This run uses the ASAP7 PDK with modified .lib files. The gates' delay, capacitance and power values were changed, so the results differ from those of the original ASAP7. The other PDK files (.lef, .gds, wire RC) are unchanged.

**config.mk**
```make
export PLATFORM = asap7
export DESIGN_NAME = up_state_ctrl
export DESIGN_NICKNAME = d
export VERILOG_FILES = /design/src/rtl/up_pkg.sv /design/src/rtl/boot_loader.sv /design/src/rtl/up_state_ctrl.sv
export SDC_FILE = /design/constraint.sdc
export NUM_CORES = 1
export LEC_CHECK = 0
export BUFFER_PORTS_ARGS = -buffer_cell BUFx4_ASAP7_75t_R
export CAP_MARGIN = 20
export CORE_ASPECT_RATIO = 2
export CORE_MARGIN = 1.2
export CORE_UTILIZATION = 35
export CORNER = TC
export CTS_CLUSTER_DIAMETER = 40
export DETAILED_ROUTE_END_ITERATION = 6
export HOLD_SLACK_MARGIN = 2.0
export PLACE_DENSITY = 0.67
export SLEW_MARGIN = 20
export SYNTH_ARGS = -nofsm -noshare
export SYNTH_HDL_FRONTEND = slang
export SYNTH_SLANG_ARGS = --single-unit
export TC_NLDM_LIB_FILES = /design/modified/asap7sc7p5t_AO_RVT_TT_nldm_211120.lib /design/modified/asap7sc7p5t_INVBUF_RVT_TT_nldm_220122.lib /design/modified/asap7sc7p5t_OA_RVT_TT_nldm_211120.lib /design/modified/asap7sc7p5t_SIMPLE_RVT_TT_nldm_211120.lib /design/modified/asap7sc7p5t_SEQ_RVT_TT_nldm_220123.lib
```
**constraint.sdc**
```tcl
# times in ps, capacitances in fF
create_clock -name i_clk -period 488 [get_ports i_clk]
set_input_delay 73.2 -clock i_clk [delete_from_list [all_inputs] [get_ports i_clk]]
set_output_delay 73.2 -clock i_clk [all_outputs]
set_load 1 [all_outputs]
```
**src/rtl/up_pkg.sv**
```systemverilog
// Shared definitions for the uP state controller: state codes, boot sizing and
// small state-decode helpers used by the top-level output logic.
package up_pkg;

    typedef enum logic [1:0] {
        ST_BOOT    = 2'd0,
        ST_RUN     = 2'd1,
        ST_PAUSING = 2'd2,
        ST_PAUSED  = 2'd3
    } state_e;

    localparam int unsigned BOOT_WORDS_DEFAULT = 32768;
    localparam int unsigned BOOT_CNT_W         = 17;
    localparam int unsigned MEM_AW             = 16;
    localparam int unsigned MEM_DW             = 16;

    function automatic logic state_is_booted(input state_e s);
        return s != ST_BOOT;
    endfunction

    function automatic logic state_holds_pause(input state_e s);
        return (s == ST_PAUSING) || (s == ST_PAUSED);
    endfunction

endpackage

```
**src/rtl/boot_loader.sv**
```systemverilog
// Boot image loader: accepts BOOT_WORDS words over a valid/ready port and writes
// each one to consecutive memory addresses starting at 0.
module boot_loader
    import up_pkg::*;
#(
    parameter int unsigned BOOT_WORDS = BOOT_WORDS_DEFAULT
) (
    input  logic              i_clk,
    input  logic              i_rst,
    input  logic              i_en,
    input  logic [MEM_DW-1:0] i_data,
    input  logic              i_valid,
    output logic              o_ready,
    output logic [MEM_AW-1:0] o_mem_addr,
    output logic [MEM_DW-1:0] o_mem_data,
    output logic              o_mem_wr,
    output logic              o_done
);

    localparam logic [BOOT_CNT_W-1:0] LastWord = BOOT_CNT_W'(BOOT_WORDS - 1);

    logic [BOOT_CNT_W-1:0] cnt_q, cnt_d;
    logic                  accept;

    // Ready drops during reset so a word presented in the reset cycle is never written.
    always_comb begin
        o_ready = i_en & ~i_rst;
        accept  = o_ready & i_valid;
        cnt_d   = cnt_q;
        if (accept) begin
            cnt_d = cnt_q + 1'b1;
        end
    end

    always_ff @(posedge i_clk) begin
        if (i_rst) begin
            cnt_q <= '0;
        end else begin
            cnt_q <= cnt_d;
        end
    end

    always_comb begin
        o_mem_addr = cnt_q[MEM_AW-1:0];
        o_mem_data = i_data;
        o_mem_wr   = accept;
        o_done     = accept && (cnt_q == LastWord);
    end

endmodule

```
**src/rtl/up_state_ctrl.sv**
```systemverilog
// uP-level state controller: boots the memory image, releases the Core, then
// sequences pause/resume of the Core and muxes the memory port.
module up_state_ctrl
    import up_pkg::*;
#(
    parameter int unsigned BOOT_WORDS = BOOT_WORDS_DEFAULT
) (
    input  logic              i_clk,
    input  logic              i_rst,
    input  logic [MEM_DW-1:0] i_bootData,
    input  logic              i_bootValid,
    output logic              o_bootReady,
    input  logic              i_pauseReq,
    input  logic              i_resumeReq,
    input  logic              i_coreHlt,
    input  logic              i_smNowPaused,
    output logic              o_smIsBooted,
    output logic              o_smStartPause,
    input  logic [MEM_AW-1:0] i_coreMemAddr,
    input  logic [MEM_DW-1:0] i_coreMemData,
    input  logic              i_coreMemWr,
    output logic [MEM_AW-1:0] o_memAddr,
    output logic [MEM_DW-1:0] o_memDataOut,
    output logic              o_memWr,
    output logic [1:0]        o_state
);

    state_e state_q, state_d;
    logic   resume_q, resume_d;
    logic   resume_edge;

    logic [MEM_AW-1:0] boot_addr;
    logic [MEM_DW-1:0] boot_data;
    logic              boot_wr;
    logic              boot_done;

    boot_loader #(
        .BOOT_WORDS(BOOT_WORDS)
    ) u_boot_loader (
        .i_clk      (i_clk),
        .i_rst      (i_rst),
        .i_en       (state_q == ST_BOOT),
        .i_data     (i_bootData),
        .i_valid    (i_bootValid),
        .o_ready    (o_bootReady),
        .o_mem_addr (boot_addr),
        .o_mem_data (boot_data),
        .o_mem_wr   (boot_wr),
        .o_done     (boot_done)
    );

    always_comb begin
        resume_d    = i_resumeReq;
        resume_edge = i_resumeReq & ~resume_q;
        state_d     = state_q;
        unique case (state_q)
            ST_BOOT: begin
                if (boot_done) begin
                    state_d = ST_RUN;
                end
            end
            ST_RUN: begin
                if (i_pauseReq || i_coreHlt) begin
                    state_d = ST_PAUSING;
                end
            end
            ST_PAUSING: begin
                if (i_smNowPaused) begin
                    state_d = ST_PAUSED;
                end
            end
            ST_PAUSED: begin
                // A pending pause request outranks a resume edge in the same cycle.
                if (resume_edge && !i_pauseReq) begin
                    state_d = ST_RUN;
                end
            end
            default: state_d = ST_BOOT;
        endcase
    end

    always_ff @(posedge i_clk) begin
        if (i_rst) begin
            state_q  <= ST_BOOT;
            resume_q <= 1'b0;
        end else begin
            state_q  <= state_d;
            resume_q <= resume_d;
        end
    end

    // Core status outputs decode purely from the state register.
    always_comb begin
        o_smIsBooted   = state_is_booted(state_q);
        o_smStartPause = state_holds_pause(state_q);
        o_state        = state_q;
    end

    always_comb begin
        o_memAddr    = i_coreMemAddr;
        o_memDataOut = i_coreMemData;
        o_memWr      = i_coreMemWr;
        if (state_q == ST_BOOT) begin
            o_memAddr    = boot_addr;
            o_memDataOut = boot_data;
            o_memWr      = boot_wr;
        end
    end

endmodule

```
**asap7_excerpts/config.mk**
```make
# Excerpt of asap7/config.mk
# A value set with ?= is a default, which the design's own settings replace.
export DONT_USE_CELLS          = *x1p*_ASAP7* *xp*_ASAP7*
export DONT_USE_CELLS          += SDF* ICG*
export IO_PLACER_H             ?= M4
export IO_PLACER_V             ?= M5
export PLACE_DENSITY ?= 0.60
export MIN_ROUTING_LAYER       ?= M2
export MIN_CLK_ROUTING_LAYER   ?= M4
export MAX_ROUTING_LAYER       ?= M7
```
**asap7_excerpts/tech.lef**
```lef
# Excerpt of asap7/lef/asap7_tech_1x_201209.lef
LAYER M2
  TYPE ROUTING ;
  DIRECTION HORIZONTAL ;
  WIDTH 0.018 ;
  PITCH 0.045 0.036 ;
END M2
LAYER M3
  TYPE ROUTING ;
  DIRECTION VERTICAL ;
  PITCH 0.036 ;
  WIDTH 0.018 ;
END M3
LAYER M4
  TYPE ROUTING ;
  DIRECTION HORIZONTAL ;
  PITCH 0.048 ;
  WIDTH 0.024 ;
END M4
LAYER M5
  TYPE ROUTING ;
  DIRECTION VERTICAL ;
  PITCH 0.048 ;
  WIDTH 0.024 ;
END M5
LAYER M6
  TYPE ROUTING ;
  DIRECTION HORIZONTAL ;
  PITCH 0.064 ;
  WIDTH 0.032 ;
END M6
LAYER M7
  TYPE ROUTING ;
  DIRECTION VERTICAL ;
  PITCH 0.064 ;
  WIDTH 0.032 ;
  TYPE ROUTING ;
  DIRECTION VERTICAL ;
END M7
# Excerpt of asap7/lef/asap7sc7p5t_28_R_1x_220121a.lef
SITE asap7sc7p5t
  CLASS CORE ;
  SIZE 0.054 BY 0.270 ;
END asap7sc7p5t
```
**asap7_excerpts/setRC.tcl**
```tcl
# Excerpt of asap7/setRC.tcl
# Resistance in kohm and capacitance in fF, per um of wire. Final timing uses extracted values instead.
set_layer_rc -layer M2 -resistance 4.62311E-02 -capacitance 1.84542E-01
set_layer_rc -layer M3 -resistance 3.63251E-02 -capacitance 1.53955E-01
set_layer_rc -layer M4 -resistance 2.03083E-02 -capacitance 1.89434E-01
set_layer_rc -layer M5 -resistance 1.93005E-02 -capacitance 1.71593E-01
set_layer_rc -layer M6 -resistance 1.18619E-02 -capacitance 1.76146E-01
set_layer_rc -layer M7 -resistance 1.25311E-02 -capacitance 1.47030E-01
set_wire_rc -signal -resistance 3.23151E-02 -capacitance 1.73323E-01
set_wire_rc -clock -resistance 5.13971E-02 -capacitance 1.44549E-01
```
**asap7_excerpts/modified/cells.lib**
```liberty
/* Modified .lib (not the original ASAP7 values) */
/* Excerpt of the modified library that the flow read. Cells: for some kinds of gate, the type with
   the most total area after synthesis. Some cells of the worst setup path after layout are
   included. Delay tables are given for some arcs of that path, cut to the rows and columns near its
   slews and loads. Of an arc's conditions, only those that set its delay on the path are kept.
   Further tables are examples, with their first few index points only. All files have the units and
   conditions of the first. Other cells, attributes and tables are omitted. */
/* /design/modified/asap7sc7p5t_AO_RVT_TT_nldm_211120.lib (modified) */
library (asap7sc7p5t_AO_RVT_TT_nldm_211120) {
  delay_model : table_lookup;
  capacitive_load_unit (1,ff);
  leakage_power_unit : "1pW";
  time_unit : "1ps";
  voltage_unit : "1V";
  nom_voltage : 0.7;
  lu_table_template (delay_template_7x7_x1) {
    variable_1 : input_net_transition;
    variable_2 : total_output_net_capacitance;
  }
  power_lut_template (power_template_7x7_x1) {
    variable_1 : input_transition_time;
    variable_2 : total_output_net_capacitance;
  }
  cell (AO21x1_ASAP7_75t_R) {
    area : 0.08748;
    leakage_power () {
      value : 177.146;
    }
    pin (Y) {
      direction : output;
      function : "(A1 * A2) + (B)";
      timing () {
        related_pin : "B";
        timing_sense : positive_unate;
        timing_type : combinational;
        when : "(!A1 * A2)";
        cell_fall (delay_template_7x7_x1) {
          index_1 ("20, 40");
          index_2 ("0.72, 1.44");
          values ( \
            "32.7411, 36.7726", \
            "38.4925, 42.6599" \
          );
        }
      }
      internal_power () {
        related_pin : "B";
        when : "(!A1 * !A2)";
        rise_power (power_template_7x7_x1) {
          index_1 ("5, 10");
          index_2 ("0.72, 1.44, 2.88");
          values ( \
            "0.0929862, 0.0967159, 0.0997694", \
            "0.089159, 0.092678, 0.0958438" \
          );
        }
      }
    }
    pin (A1) {
      direction : input;
      capacitance : 0.544905;
    }
    pin (A2) {
      direction : input;
      capacitance : 0.55862;
    }
    pin (B) {
      direction : input;
      capacitance : 0.559322;
    }
  }
}
/* /design/modified/asap7sc7p5t_INVBUF_RVT_TT_nldm_220122.lib (modified) */
library (asap7sc7p5t_INVBUF_RVT_TT_nldm_211120) {
  lu_table_template (delay_template_7x7_x1) {
    variable_1 : input_net_transition;
    variable_2 : total_output_net_capacitance;
  }
  cell (BUFx2_ASAP7_75t_R) {
    area : 0.0729;
    leakage_power () {
      value : 349.251;
    }
    pin (Y) {
      direction : output;
      function : "A";
    }
    pin (A) {
      direction : input;
      capacitance : 0.507565;
    }
  }
  cell (BUFx4_ASAP7_75t_R) {
    area : 0.10206;
    pin (Y) {
      direction : output;
      function : "A";
      timing () {
        related_pin : "A";
        timing_sense : positive_unate;
        timing_type : combinational;
        cell_fall (delay_template_7x7_x1) {
          index_1 ("10, 20");
          index_2 ("2.88, 5.76, 11.52");
          values ( \
            "43.2359, 48.8549, 58.061", \
            "48.7824, 54.4208, 63.6312" \
          );
        }
      }
    }
    pin (A) {
      direction : input;
      capacitance : 0.511813;
    }
  }
  cell (BUFx6f_ASAP7_75t_R) {
    area : 0.1458;
    pin (Y) {
      direction : output;
      function : "A";
      timing () {
        related_pin : "A";
        timing_sense : positive_unate;
        timing_type : combinational;
        cell_rise (delay_template_7x7_x1) {
          index_1 ("40, 80");
          index_2 ("11.52, 23.04, 46.08");
          values ( \
            "48.7912, 61.159, 85.1471", \
            "59.6226, 72.0063, 96.0524" \
          );
        }
      }
    }
    pin (A) {
      direction : input;
      capacitance : 1.14273;
    }
  }
  cell (INVx1_ASAP7_75t_R) {
    area : 0.04374;
    leakage_power () {
      value : 111.526;
    }
    pin (Y) {
      direction : output;
      function : "!A";
      timing () {
        related_pin : "A";
        timing_sense : negative_unate;
        timing_type : combinational;
        cell_rise (delay_template_7x7_x1) {
          index_1 ("5, 10, 20");
          index_2 ("0.72, 1.44");
          values ( \
            "8.70301, 12.4", \
            "10.9612, 14.636", \
            "14.6074, 19.2384" \
          );
        }
      }
    }
    pin (A) {
      direction : input;
      capacitance : 0.613729;
    }
  }
}
/* /design/modified/asap7sc7p5t_OA_RVT_TT_nldm_211120.lib (modified) */
library (asap7sc7p5t_OA_RVT_TT_nldm_211120) {
  lu_table_template (delay_template_7x7_x1) {
    variable_1 : input_net_transition;
    variable_2 : total_output_net_capacitance;
  }
  cell (OAI21x1_ASAP7_75t_R) {
    area : 0.11664;
    leakage_power () {
      value : 271.765;
    }
    pin (Y) {
      direction : output;
      function : "(!A1 * !A2) + (!B)";
      timing () {
        related_pin : "A1";
        timing_sense : negative_unate;
        timing_type : combinational;
        cell_rise (delay_template_7x7_x1) {
          index_1 ("5, 10, 20");
          index_2 ("0.72, 1.44, 2.88");
          values ( \
            "17.4604, 22.2766, 31.8349", \
            "20.0241, 24.8886, 34.5073", \
            "25.3419, 30.4589, 40.111" \
          );
        }
      }
    }
    pin (A1) {
      direction : input;
      capacitance : 1.04566;
    }
    pin (A2) {
      direction : input;
      capacitance : 0.895347;
    }
    pin (B) {
      direction : input;
      capacitance : 1.17565;
    }
  }
}
/* /design/modified/asap7sc7p5t_SIMPLE_RVT_TT_nldm_211120.lib (modified) */
library (asap7sc7p5t_SIMPLE_RVT_TT_nldm_211120) {
  lu_table_template (delay_template_7x7_x1) {
    variable_1 : input_net_transition;
    variable_2 : total_output_net_capacitance;
  }
  power_lut_template (power_template_7x7_x1) {
    variable_1 : input_transition_time;
    variable_2 : total_output_net_capacitance;
  }
  cell (AND3x1_ASAP7_75t_R) {
    area : 0.08748;
    leakage_power () {
      value : 205.55;
    }
    pin (Y) {
      direction : output;
      function : "(A * B * C)";
      timing () {
        related_pin : "A";
        timing_sense : positive_unate;
        timing_type : combinational;
        cell_rise (delay_template_7x7_x1) {
          index_1 ("5, 10, 20");
          index_2 ("0.72, 1.44, 2.88");
          values ( \
            "33.2929, 39.0421, 48.8744", \
            "35.2625, 41.0836, 50.803", \
            "39.619, 45.2727, 55.0878" \
          );
        }
      }
      internal_power () {
        related_pin : "C";
        rise_power (power_template_7x7_x1) {
          index_1 ("5, 10");
          index_2 ("0.72, 1.44, 2.88");
          values ( \
            "0.0999958, 0.104358, 0.109046", \
            "0.0967075, 0.10087, 0.105586" \
          );
        }
      }
    }
    pin (A) {
      direction : input;
      capacitance : 0.60155;
    }
    pin (B) {
      direction : input;
      capacitance : 0.564075;
    }
    pin (C) {
      direction : input;
      capacitance : 0.563336;
    }
  }
  cell (NAND2x1_ASAP7_75t_R) {
    area : 0.08748;
    leakage_power () {
      value : 112.22;
    }
    pin (Y) {
      direction : output;
      function : "(!A) + (!B)";
    }
    pin (A) {
      direction : input;
      capacitance : 1.25753;
    }
    pin (B) {
      direction : input;
      capacitance : 1.25772;
    }
  }
  cell (NAND2x2_ASAP7_75t_R) {
    area : 0.1458;
    pin (Y) {
      direction : output;
      function : "(!A) + (!B)";
      timing () {
        related_pin : "A";
        timing_sense : negative_unate;
        timing_type : combinational;
        cell_rise (delay_template_7x7_x1) {
          index_1 ("40, 80, 160");
          index_2 ("2.88, 5.76, 11.52");
          values ( \
            "41.9704, 53.2629, 72.5732", \
            "57.571, 72.7849, 96.8067", \
            "79.5626, 100.254, 133.68" \
          );
        }
      }
    }
    pin (A) {
      direction : input;
      capacitance : 2.441;
    }
    pin (B) {
      direction : input;
      capacitance : 2.59019;
    }
  }
  cell (NOR2x1_ASAP7_75t_R) {
    area : 0.08748;
    leakage_power () {
      value : 196.13;
    }
    pin (Y) {
      direction : output;
      function : "(!A * !B)";
      timing () {
        related_pin : "B";
        timing_sense : negative_unate;
        timing_type : combinational;
        cell_fall (delay_template_7x7_x1) {
          index_1 ("20, 40, 80");
          index_2 ("0.72, 1.44");
          values ( \
            "12.4998, 15.8725", \
            "16.3478, 20.9446", \
            "21.6016, 27.7777" \
          );
        }
      }
    }
    pin (A) {
      direction : input;
      capacitance : 1.2517;
    }
    pin (B) {
      direction : input;
      capacitance : 1.27147;
    }
  }
  cell (OR2x2_ASAP7_75t_R) {
    area : 0.08748;
    leakage_power () {
      value : 322.9;
    }
    pin (Y) {
      direction : output;
      function : "(A) + (B)";
      timing () {
        related_pin : "A";
        timing_sense : positive_unate;
        timing_type : combinational;
        cell_rise (delay_template_7x7_x1) {
          index_1 ("5, 10, 20");
          index_2 ("1.44, 2.88");
          values ( \
            "24.1102, 28.5065", \
            "26.4091, 30.8262", \
            "30.7972, 35.1573" \
          );
        }
      }
    }
    pin (A) {
      direction : input;
      capacitance : 0.628329;
    }
    pin (B) {
      direction : input;
      capacitance : 0.645747;
    }
  }
  cell (XOR2x2_ASAP7_75t_R) {
    area : 0.16038;
    leakage_power () {
      value : 579.094;
    }
    pin (Y) {
      direction : output;
      function : "(A * !B) + (!A * B)";
      timing () {
        related_pin : "A";
        timing_sense : positive_unate;
        timing_type : combinational;
        when : "!B";
        cell_rise (delay_template_7x7_x1) {
          index_1 ("5, 10");
          index_2 ("1.44, 2.88");
          values ( \
            "42.5551, 49.7722", \
            "44.7836, 51.9958" \
          );
        }
      }
    }
    pin (A) {
      direction : input;
      capacitance : 1.11421;
    }
    pin (B) {
      direction : input;
      capacitance : 1.17616;
    }
  }
}
/* /design/modified/asap7sc7p5t_SEQ_RVT_TT_nldm_220123.lib (modified) */
library (asap7sc7p5t_SEQ_RVT_TT_nldm_220123) {
  lu_table_template (delay_template_7x7) {
    variable_1 : input_net_transition;
    variable_2 : total_output_net_capacitance;
  }
  power_lut_template (passive_power_template_7x1) {
    variable_1 : input_transition_time;
  }
  cell (DFFHQNx1_ASAP7_75t_R) {
    area : 0.2916;
    leakage_power () {
      value : 629.479;
    }
    pin (QN) {
      direction : output;
      function : "IQN";
    }
    pin (CLK) {
      direction : input;
      capacitance : 0.484231;
      internal_power () {
        when : "(!D * !QN)";
        fall_power (passive_power_template_7x1) {
          index_1 ("5, 10, 20");
          values ( \
            "0.80911, 0.804271, 0.795953" \
          );
        }
      }
    }
    pin (D) {
      direction : input;
      capacitance : 0.569998;
    }
    ff (IQN,IQNN) {
      clocked_on : "CLK";
      next_state : "!D";
    }
  }
  cell (DFFHQNx2_ASAP7_75t_R) {
    area : 0.30618;
    pin (QN) {
      direction : output;
      function : "IQN";
      timing () {
        related_pin : "CLK";
        timing_sense : non_unate;
        timing_type : rising_edge;
        cell_fall (delay_template_7x7) {
          index_1 ("20, 40, 80");
          index_2 ("1.44, 2.88, 5.76");
          values ( \
            "86.8283, 95.2725, 108.423", \
            "94.76, 103.195, 116.351", \
            "105.694, 114.137, 127.293" \
          );
        }
      }
    }
    pin (CLK) {
      direction : input;
      capacitance : 0.484356;
    }
    pin (D) {
      direction : input;
      capacitance : 0.57021;
    }
    ff (IQN,IQNN) {
      clocked_on : "CLK";
      next_state : "!D";
    }
  }
}
```
The following results are with the modified .lib, not the original.
# [Word-level counts from Yosys, hierarchy flattened]
# Cells that the tools add are included.
[word_totals] rom_bits=0 ff_bits=20 wordCells=33 latchBits=0 ramBits=0 memories=0 input_bits=56 out_inout_bits=38
[op_classes] order_cmp=0 addsub=1 eq_ne=8 mul=0 n_shift=0 n_reduce_logical=8 n_bitwise=5 mux=8 n_div=0
[op_table] cell="2-to-1 mux 16 bit" n=2
[op_table] cell="adder 17 x 1 -> 17 bit (second input constant)" n=1
[op_table] cell="equality test 17 x 15 -> 1 bit (second input constant)" n=1
[op_table] cell="2-to-1 mux 2 bit" n=4
[op_table] cell="!= test 2 bit (second input constant)" n=4
[op_table] cell="one-hot mux 2 bit (4 select lines)" n=1
[op_table] cell="equality test 2 bit (second input constant)" n=2
[op_table] cell="AND reduction 4 bit" n=1
[op_table] cell="AND 1 bit" n=3
[op_table] cell="equality test 2 x 1 -> 1 bit (second input constant)" n=1
[op_table] cell="logical AND 1 bit" n=2
[op_table] cell="logical NOT 2 bit" n=1
[op_table] cell="logical OR 1 bit" n=2
[op_table] cell="inverter 1 bit" n=2
[op_table] cell="nonzero test 2 bit" n=1
[op_table] cell="logical NOT 1 bit" n=1
[op_table] cell="2-to-1 mux 1 bit" n=1

# [Logic depth before layout (Yosys ltp)]
[logic_depth] depth_word=6 ltp_mapped=6 depth_no_buf=4

# [Hierarchy]
# A second synthesis with hierarchy kept.
[hier_totals] cells_unflattened=230 hier_area_um2=25.180
[by_module_without_submodules] module="boot_loader" cells_per_inst=132 area_each_um2=15.090 instances=1 seq_area_each_um2=4.957
[by_module_without_submodules] module="up_state_ctrl" cells_per_inst=98 area_each_um2=10.089 instances=1 seq_area_each_um2=0.875

# [Worst setup path before layout]
# OpenSTA, ideal clock, no wires.
[synth_timing] path_kind="register to output" startpoint="reg state_q[1] (netlist: o_state[1])" endpoint="out o_memAddr[13]" setup_slack_ps=60.4 t_required_ps=414.8 path_buffers=2 path_stages_with_launch=6 arrival_ps=354.4 path_cell_list="DFFHQNx1 > BUFx2 > NAND2x1 > BUFx2 > NOR2x1 > AO21x1"
[synth_between] elab_chain_len=2
[synth_rtl] element="from (decl)" line_no="up_state_ctrl.sv:28" source="state_e state_q, state_d;"
[synth_rtl] element="from (signal assigned)" line_no="up_state_ctrl.sv:87" source="state_q <= state_d;"
[synth_rtl] element="logical NOT 2 bit" line_no="up_state_ctrl.sv:103" source="if (state_q == ST_BOOT) begin"
[synth_rtl] element="2-to-1 mux 16 bit" line_no="up_state_ctrl.sv:103"
[synth_rtl] element="to (decl)" line_no="up_state_ctrl.sv:22" source="output logic [MEM_AW-1:0] o_memAddr,"
# Every way passes these cells.

# [Worst setup path after layout]
[layout_timing] startpoint="reg state_q[0] (netlist: o_state[0])" endpoint="out o_memAddr[4]"
# The elaborated chain is that of the path after synthesis.

# [The excerpt's cells in the synthesized netlist]
[synth_cells_by_type] cell_type="DFFHQNx1" n=20 total_area_um2=5.832
[synth_cells_by_type] cell_type="AO21x1" n=36 total_area_um2=3.149
[synth_cells_by_type] cell_type="AND3x1" n=28 total_area_um2=2.449
[synth_cells_by_type] cell_type="NOR2x1" n=20 total_area_um2=1.750
[synth_cells_by_type] cell_type="BUFx2" n=12 total_area_um2=0.875
[synth_cells_by_type] cell_type="OAI21x1" n=7 total_area_um2=0.816
[synth_cells_by_type] cell_type="BUFx6f" n=5 total_area_um2=0.729
[synth_cells_by_type] cell_type="OR2x2" n=8 total_area_um2=0.700
[synth_cells_by_type] cell_type="INVx1" n=13 total_area_um2=0.569
[synth_cells_by_type] cell_type="XOR2x2" n=3 total_area_um2=0.481
[synth_cells_by_type] cell_type="NAND2x1" n=4 total_area_um2=0.350
[synth_cells_by_type] cell_type="types not in the excerpt (15)" n=45 total_area_um2=5.526
[synth_cells_by_type] cell_type="all cells" n=201 total_area_um2=23.226

# [Worst setup path after layout, arc by arc]
# Loads are pin plus wire capacitance. Wire resistance can move a delay away from a plain table lookup.
[layout_path_start] path_kind="register to output" launch_clk_at_ps=82.2
[layout_path_arcs] cell_type="DFFHQNx2" arc="CLK -> QN" edge_in_out="rise -> fall" wire_delay_in_ps=0.0 input_transition_ps=33.1 load_fF=4.45 cell_delay_ps=107.5
[layout_path_arcs] cell_type="NAND2x2" arc="A -> Y" edge_in_out="fall -> rise" wire_delay_in_ps=0.3 input_transition_ps=52.3 load_fF=3.78 cell_delay_ps=50.6
[layout_path_arcs] cell_type="BUFx6f" arc="A -> Y" edge_in_out="rise -> rise" wire_delay_in_ps=0.3 input_transition_ps=58.0 load_fF=16.41 cell_delay_ps=57.4
[layout_path_arcs] cell_type="NOR2x1" arc="B -> Y" edge_in_out="rise -> fall" wire_delay_in_ps=3.6 input_transition_ps=49.4 load_fF=0.67 cell_delay_ps=17.2
[layout_path_arcs] cell_type="AO21x1" arc="B -> Y" edge_in_out="fall -> fall" wire_delay_in_ps=0.1 input_transition_ps=24.8 load_fF=0.80 cell_delay_ps=34.5
[layout_path_arcs] cell_type="BUFx4" arc="A -> Y" edge_in_out="fall -> fall" wire_delay_in_ps=0.1 input_transition_ps=14.8 load_fF=1.21 cell_delay_ps=42.6
[layout_capture] arrival_ps=396.5 t_required_ps=414.8 setup_slack_ps=18.3

The following results are with the modified .lib, not the original.
==> impl_results.md <==
* Die Height at 13.9 um
* Period Utilization, post-route at 96.2%
* Switching power at 0.0000264 W
* Clock tree buffer depth at 2
* Gr usage total at 6.16%
* Terminus of the critical flop-to-flop path: u_boot_loader.cnt_q[10]
* Worst-path maximum fanout at 16
* Worst skew pair latency at 85 ps
* Hold Crit Class: in2reg
* Yosys top cell area share at 25.1%
* Routed wire per std cell at 1.60 um
* Combinational Power Share at 28.8%
* Switching share of total power at 16.9%
* FFs w/ async S/R, synth at 0%
* RSZ-0062 raised after global routing: false
* Clk sinks at 20
* Critical path destination: o_memAddr[4]
* Initial Util at 36.1%
* Max VDD drop at 2480 uV
* Largest net degree at the start of global routing at 20
* Vias at 2,100
* Cells after synthesis at 201
* ANT cells at 0
* Via/cell ratio at 5.63
* TritonCTS clock tree: done
* Fmax at 2130 MHz
* RePlAce Congestion at 0.488
* Pwr dens at 4480 mW/mm^2
* CTS H-Tree Depth at 1
* Area delta synth->final at 50.0%
* Setup TNS Final at 0 ps
* Top Ports at 94
* TritonCTS Buffers at 3
* CP arrival at 396 ps
* Drt drc at 0
* Starting DRT DRC Count at 25
* Final Hold Vio Count at 0
* Chip width at 8.16 um
* Period minus WS final at 470 ps
* Slew Viols, Final at 0
* Final cell count without fillers at 373
* Post-synthesis sequential area ratio at 25.1%
* Final ANT Viol Nets at 0
* # fillers at 372
* Cells after DPL at 366
* Area contributors post-synth: DFFHQNx1 (25%), AO21x1 (14%), AND3x1 (11%)
* Share of cells above drive strength 1 at 47.4%
* Worst-path clk slew at 33 ps
* Flop2flop setup slack at 41 ps
* Startpoint class of the critical path: register
* Worst setup path start: o_state[0]
* M3 wire len at 264 um
* Max-cap violations at 0
* M4 wire length at 61 um
* DRT Pass-1 Iters at 2
* Top post-synthesis cells by count: AO21x1 (36), AND3x1 (28), DFFHQNx1 (20), NOR2x1 (20), INVx1 (13)
* Worst EP required at 415 ps
* Port-buffer cells at 93
* Synth area leader: DFFHQNx1
* Wirelength, routed at 595 um
* Placed instance area at 34.0 um^2
* Worst-Margin Slew at 133 ps
* Cell area after synthesis at 23.2 um^2
* Fin area at 34.8 um^2
* Kind of critical path: reg2out
* Count of final setup violators at 0
* Int Power at 0.000130 W
* First-pass GRT wire length at 929 um
* Crit Reg-Reg Startpoint: o_state[1]
* Synth Net Count at 257
* GRT overflow at 0
* Vias in the first global route at 2,058
* Clock share of power at 25.9%
* Number of core rows at 42
* M2 wire length at 221 um
* Post-DP HPWL at 500 um
* Distinct cells, synth at 26
* Reg2reg path depth at 6
* Skew final at 5.95 ps
* Max_slew headroom at 58.6%
* Most common cell in the netlist: AO21x1
* Core ar. at 64.3 um^2
* YS warnings at 1
* CP endpoint kind: output port
* Post-synthesis register bit count at 20
* Leak Pwr at 83.0 nW
* Fin nets at 346
* Dominant synthesized flop cell: DFFHQNx1
* Syn Area/Cell at 0.116 um^2
* Clock root cell: BUFx4
* Sequential power share at 45.3%
* Outcome: complete, no violations
* Die ar. at 114 um^2
[per-stage QoR]
stage               hold WS [ps]  utilization [%]  power (W)  setup WS (ps)
finish                      31.9             54.2   0.000156           18.3
floorplan                   84.5                -  0.0000874           60.4
global placement             121             52.8   0.000119           67.2
global route                29.5             54.2   0.000159           4.78
CTS                         31.3             54.1   0.000157           1.54
detailed placement           123             52.8   0.000119           62.3
[sequential cells by signal, indices dropped and copies added, names as in the netlist]
signal / cells
o_state: 2
resume_q: 1
u_boot_loader.cnt_q: 17
[metal layers]
layer  vias up  global-route usage [%]  part of all wire, %
M1         873                       -                    -
M2        1054                    12.6                   37
M3         124                    11.9                   44
M4          49                    2.91                   10
M5           0                    2.80                  7.9
M6           0                       0                    0
M7           -                       0                    0
[critical path, stage by stage (launching register included)]
cell,delay (ps)
DFFHQNx2,108
NAND2x2,51
BUFx6f,57
NOR2x1,17
AO21x1,35
BUFx4,43
[power by group through the flow]
| stage | sequential (W) | clock [W] | combinational, W |
|---|---|---|---|
| after floorplan | 0.0000728 | 0 | 0.0000146 |
| after global placement | 0.0000738 | 0 | 0.0000447 |
| after detailed placement | 0.0000739 | 0 | 0.0000448 |
| after CTS | 0.0000708 | 0.0000409 | 0.0000452 |
| after global routing | 0.0000708 | 0.0000421 | 0.0000462 |
| final | 0.0000707 | 0.0000404 | 0.0000450 |
[worst min-delay path by stage]
stage / to / start / depth (start not counted)
after detailed placement: u_boot_loader.cnt_q[9] / u_boot_loader.cnt_q[9] / 2
after floorplan: resume_q / i_resumeReq / 1
final: resume_q / i_resumeReq / 2
after global routing: resume_q / i_resumeReq / 2
after global placement: u_boot_loader.cnt_q[6] / u_boot_loader.cnt_q[6] / 2
after CTS: resume_q / i_resumeReq / 2
[timing repair]
action / in CTS / in global routing
setup buffers: 2 / 2
setup endpoints to repair: 19 / 24
cloned: 0 / 0
hold buffers: 0 / 0
gates resized for setup: 7 / 0
pin swaps: 1 / 0
[layout make-up]
type                            count  area (um^2)  share of cell area [%]
Multi-Input combinational cell    147         14.9                    42.8
Timing Repair Buffer              105         10.7                    30.6
Sequential cell                    20         5.85                    16.8
Tap cell                           84         2.45                    7.03
Inverter                           13        0.569                    1.63
Clock buffer                        4        0.423                    1.21
[cell families (layout without fill, tap and decap cells)]
family	after synthesis	in the layout	synth area share, %
DFF	20	20	25.1
AOI/OAI and AO/OA	49	49	22.3
xor gates and xnor gates	4	4	2.76
buffers and inverters	34	122	11.0
and+or+nand+nor	94	94	38.9
[layout by cell type, fill, tap and decap left out, types with 2 or more instances in the layout]
cell type / instances
AND2x2: 6
AND3x1: 28
AO21x1: 36
AO31x2: 2
BUFx3: 10
BUFx4: 96
BUFx6f: 2
DFFHQNx1: 19
INVx1: 13
NAND2x1: 3
NOR2x1: 20
NOR3x1: 4
OA31x2: 2
OAI21x1: 7
OR2x2: 8
OR3x1: 8
OR3x2: 2
OR4x1: 6
OR5x1: 6
XOR2x2: 3
No activity file was read; power rests on OpenSTA's default activity.
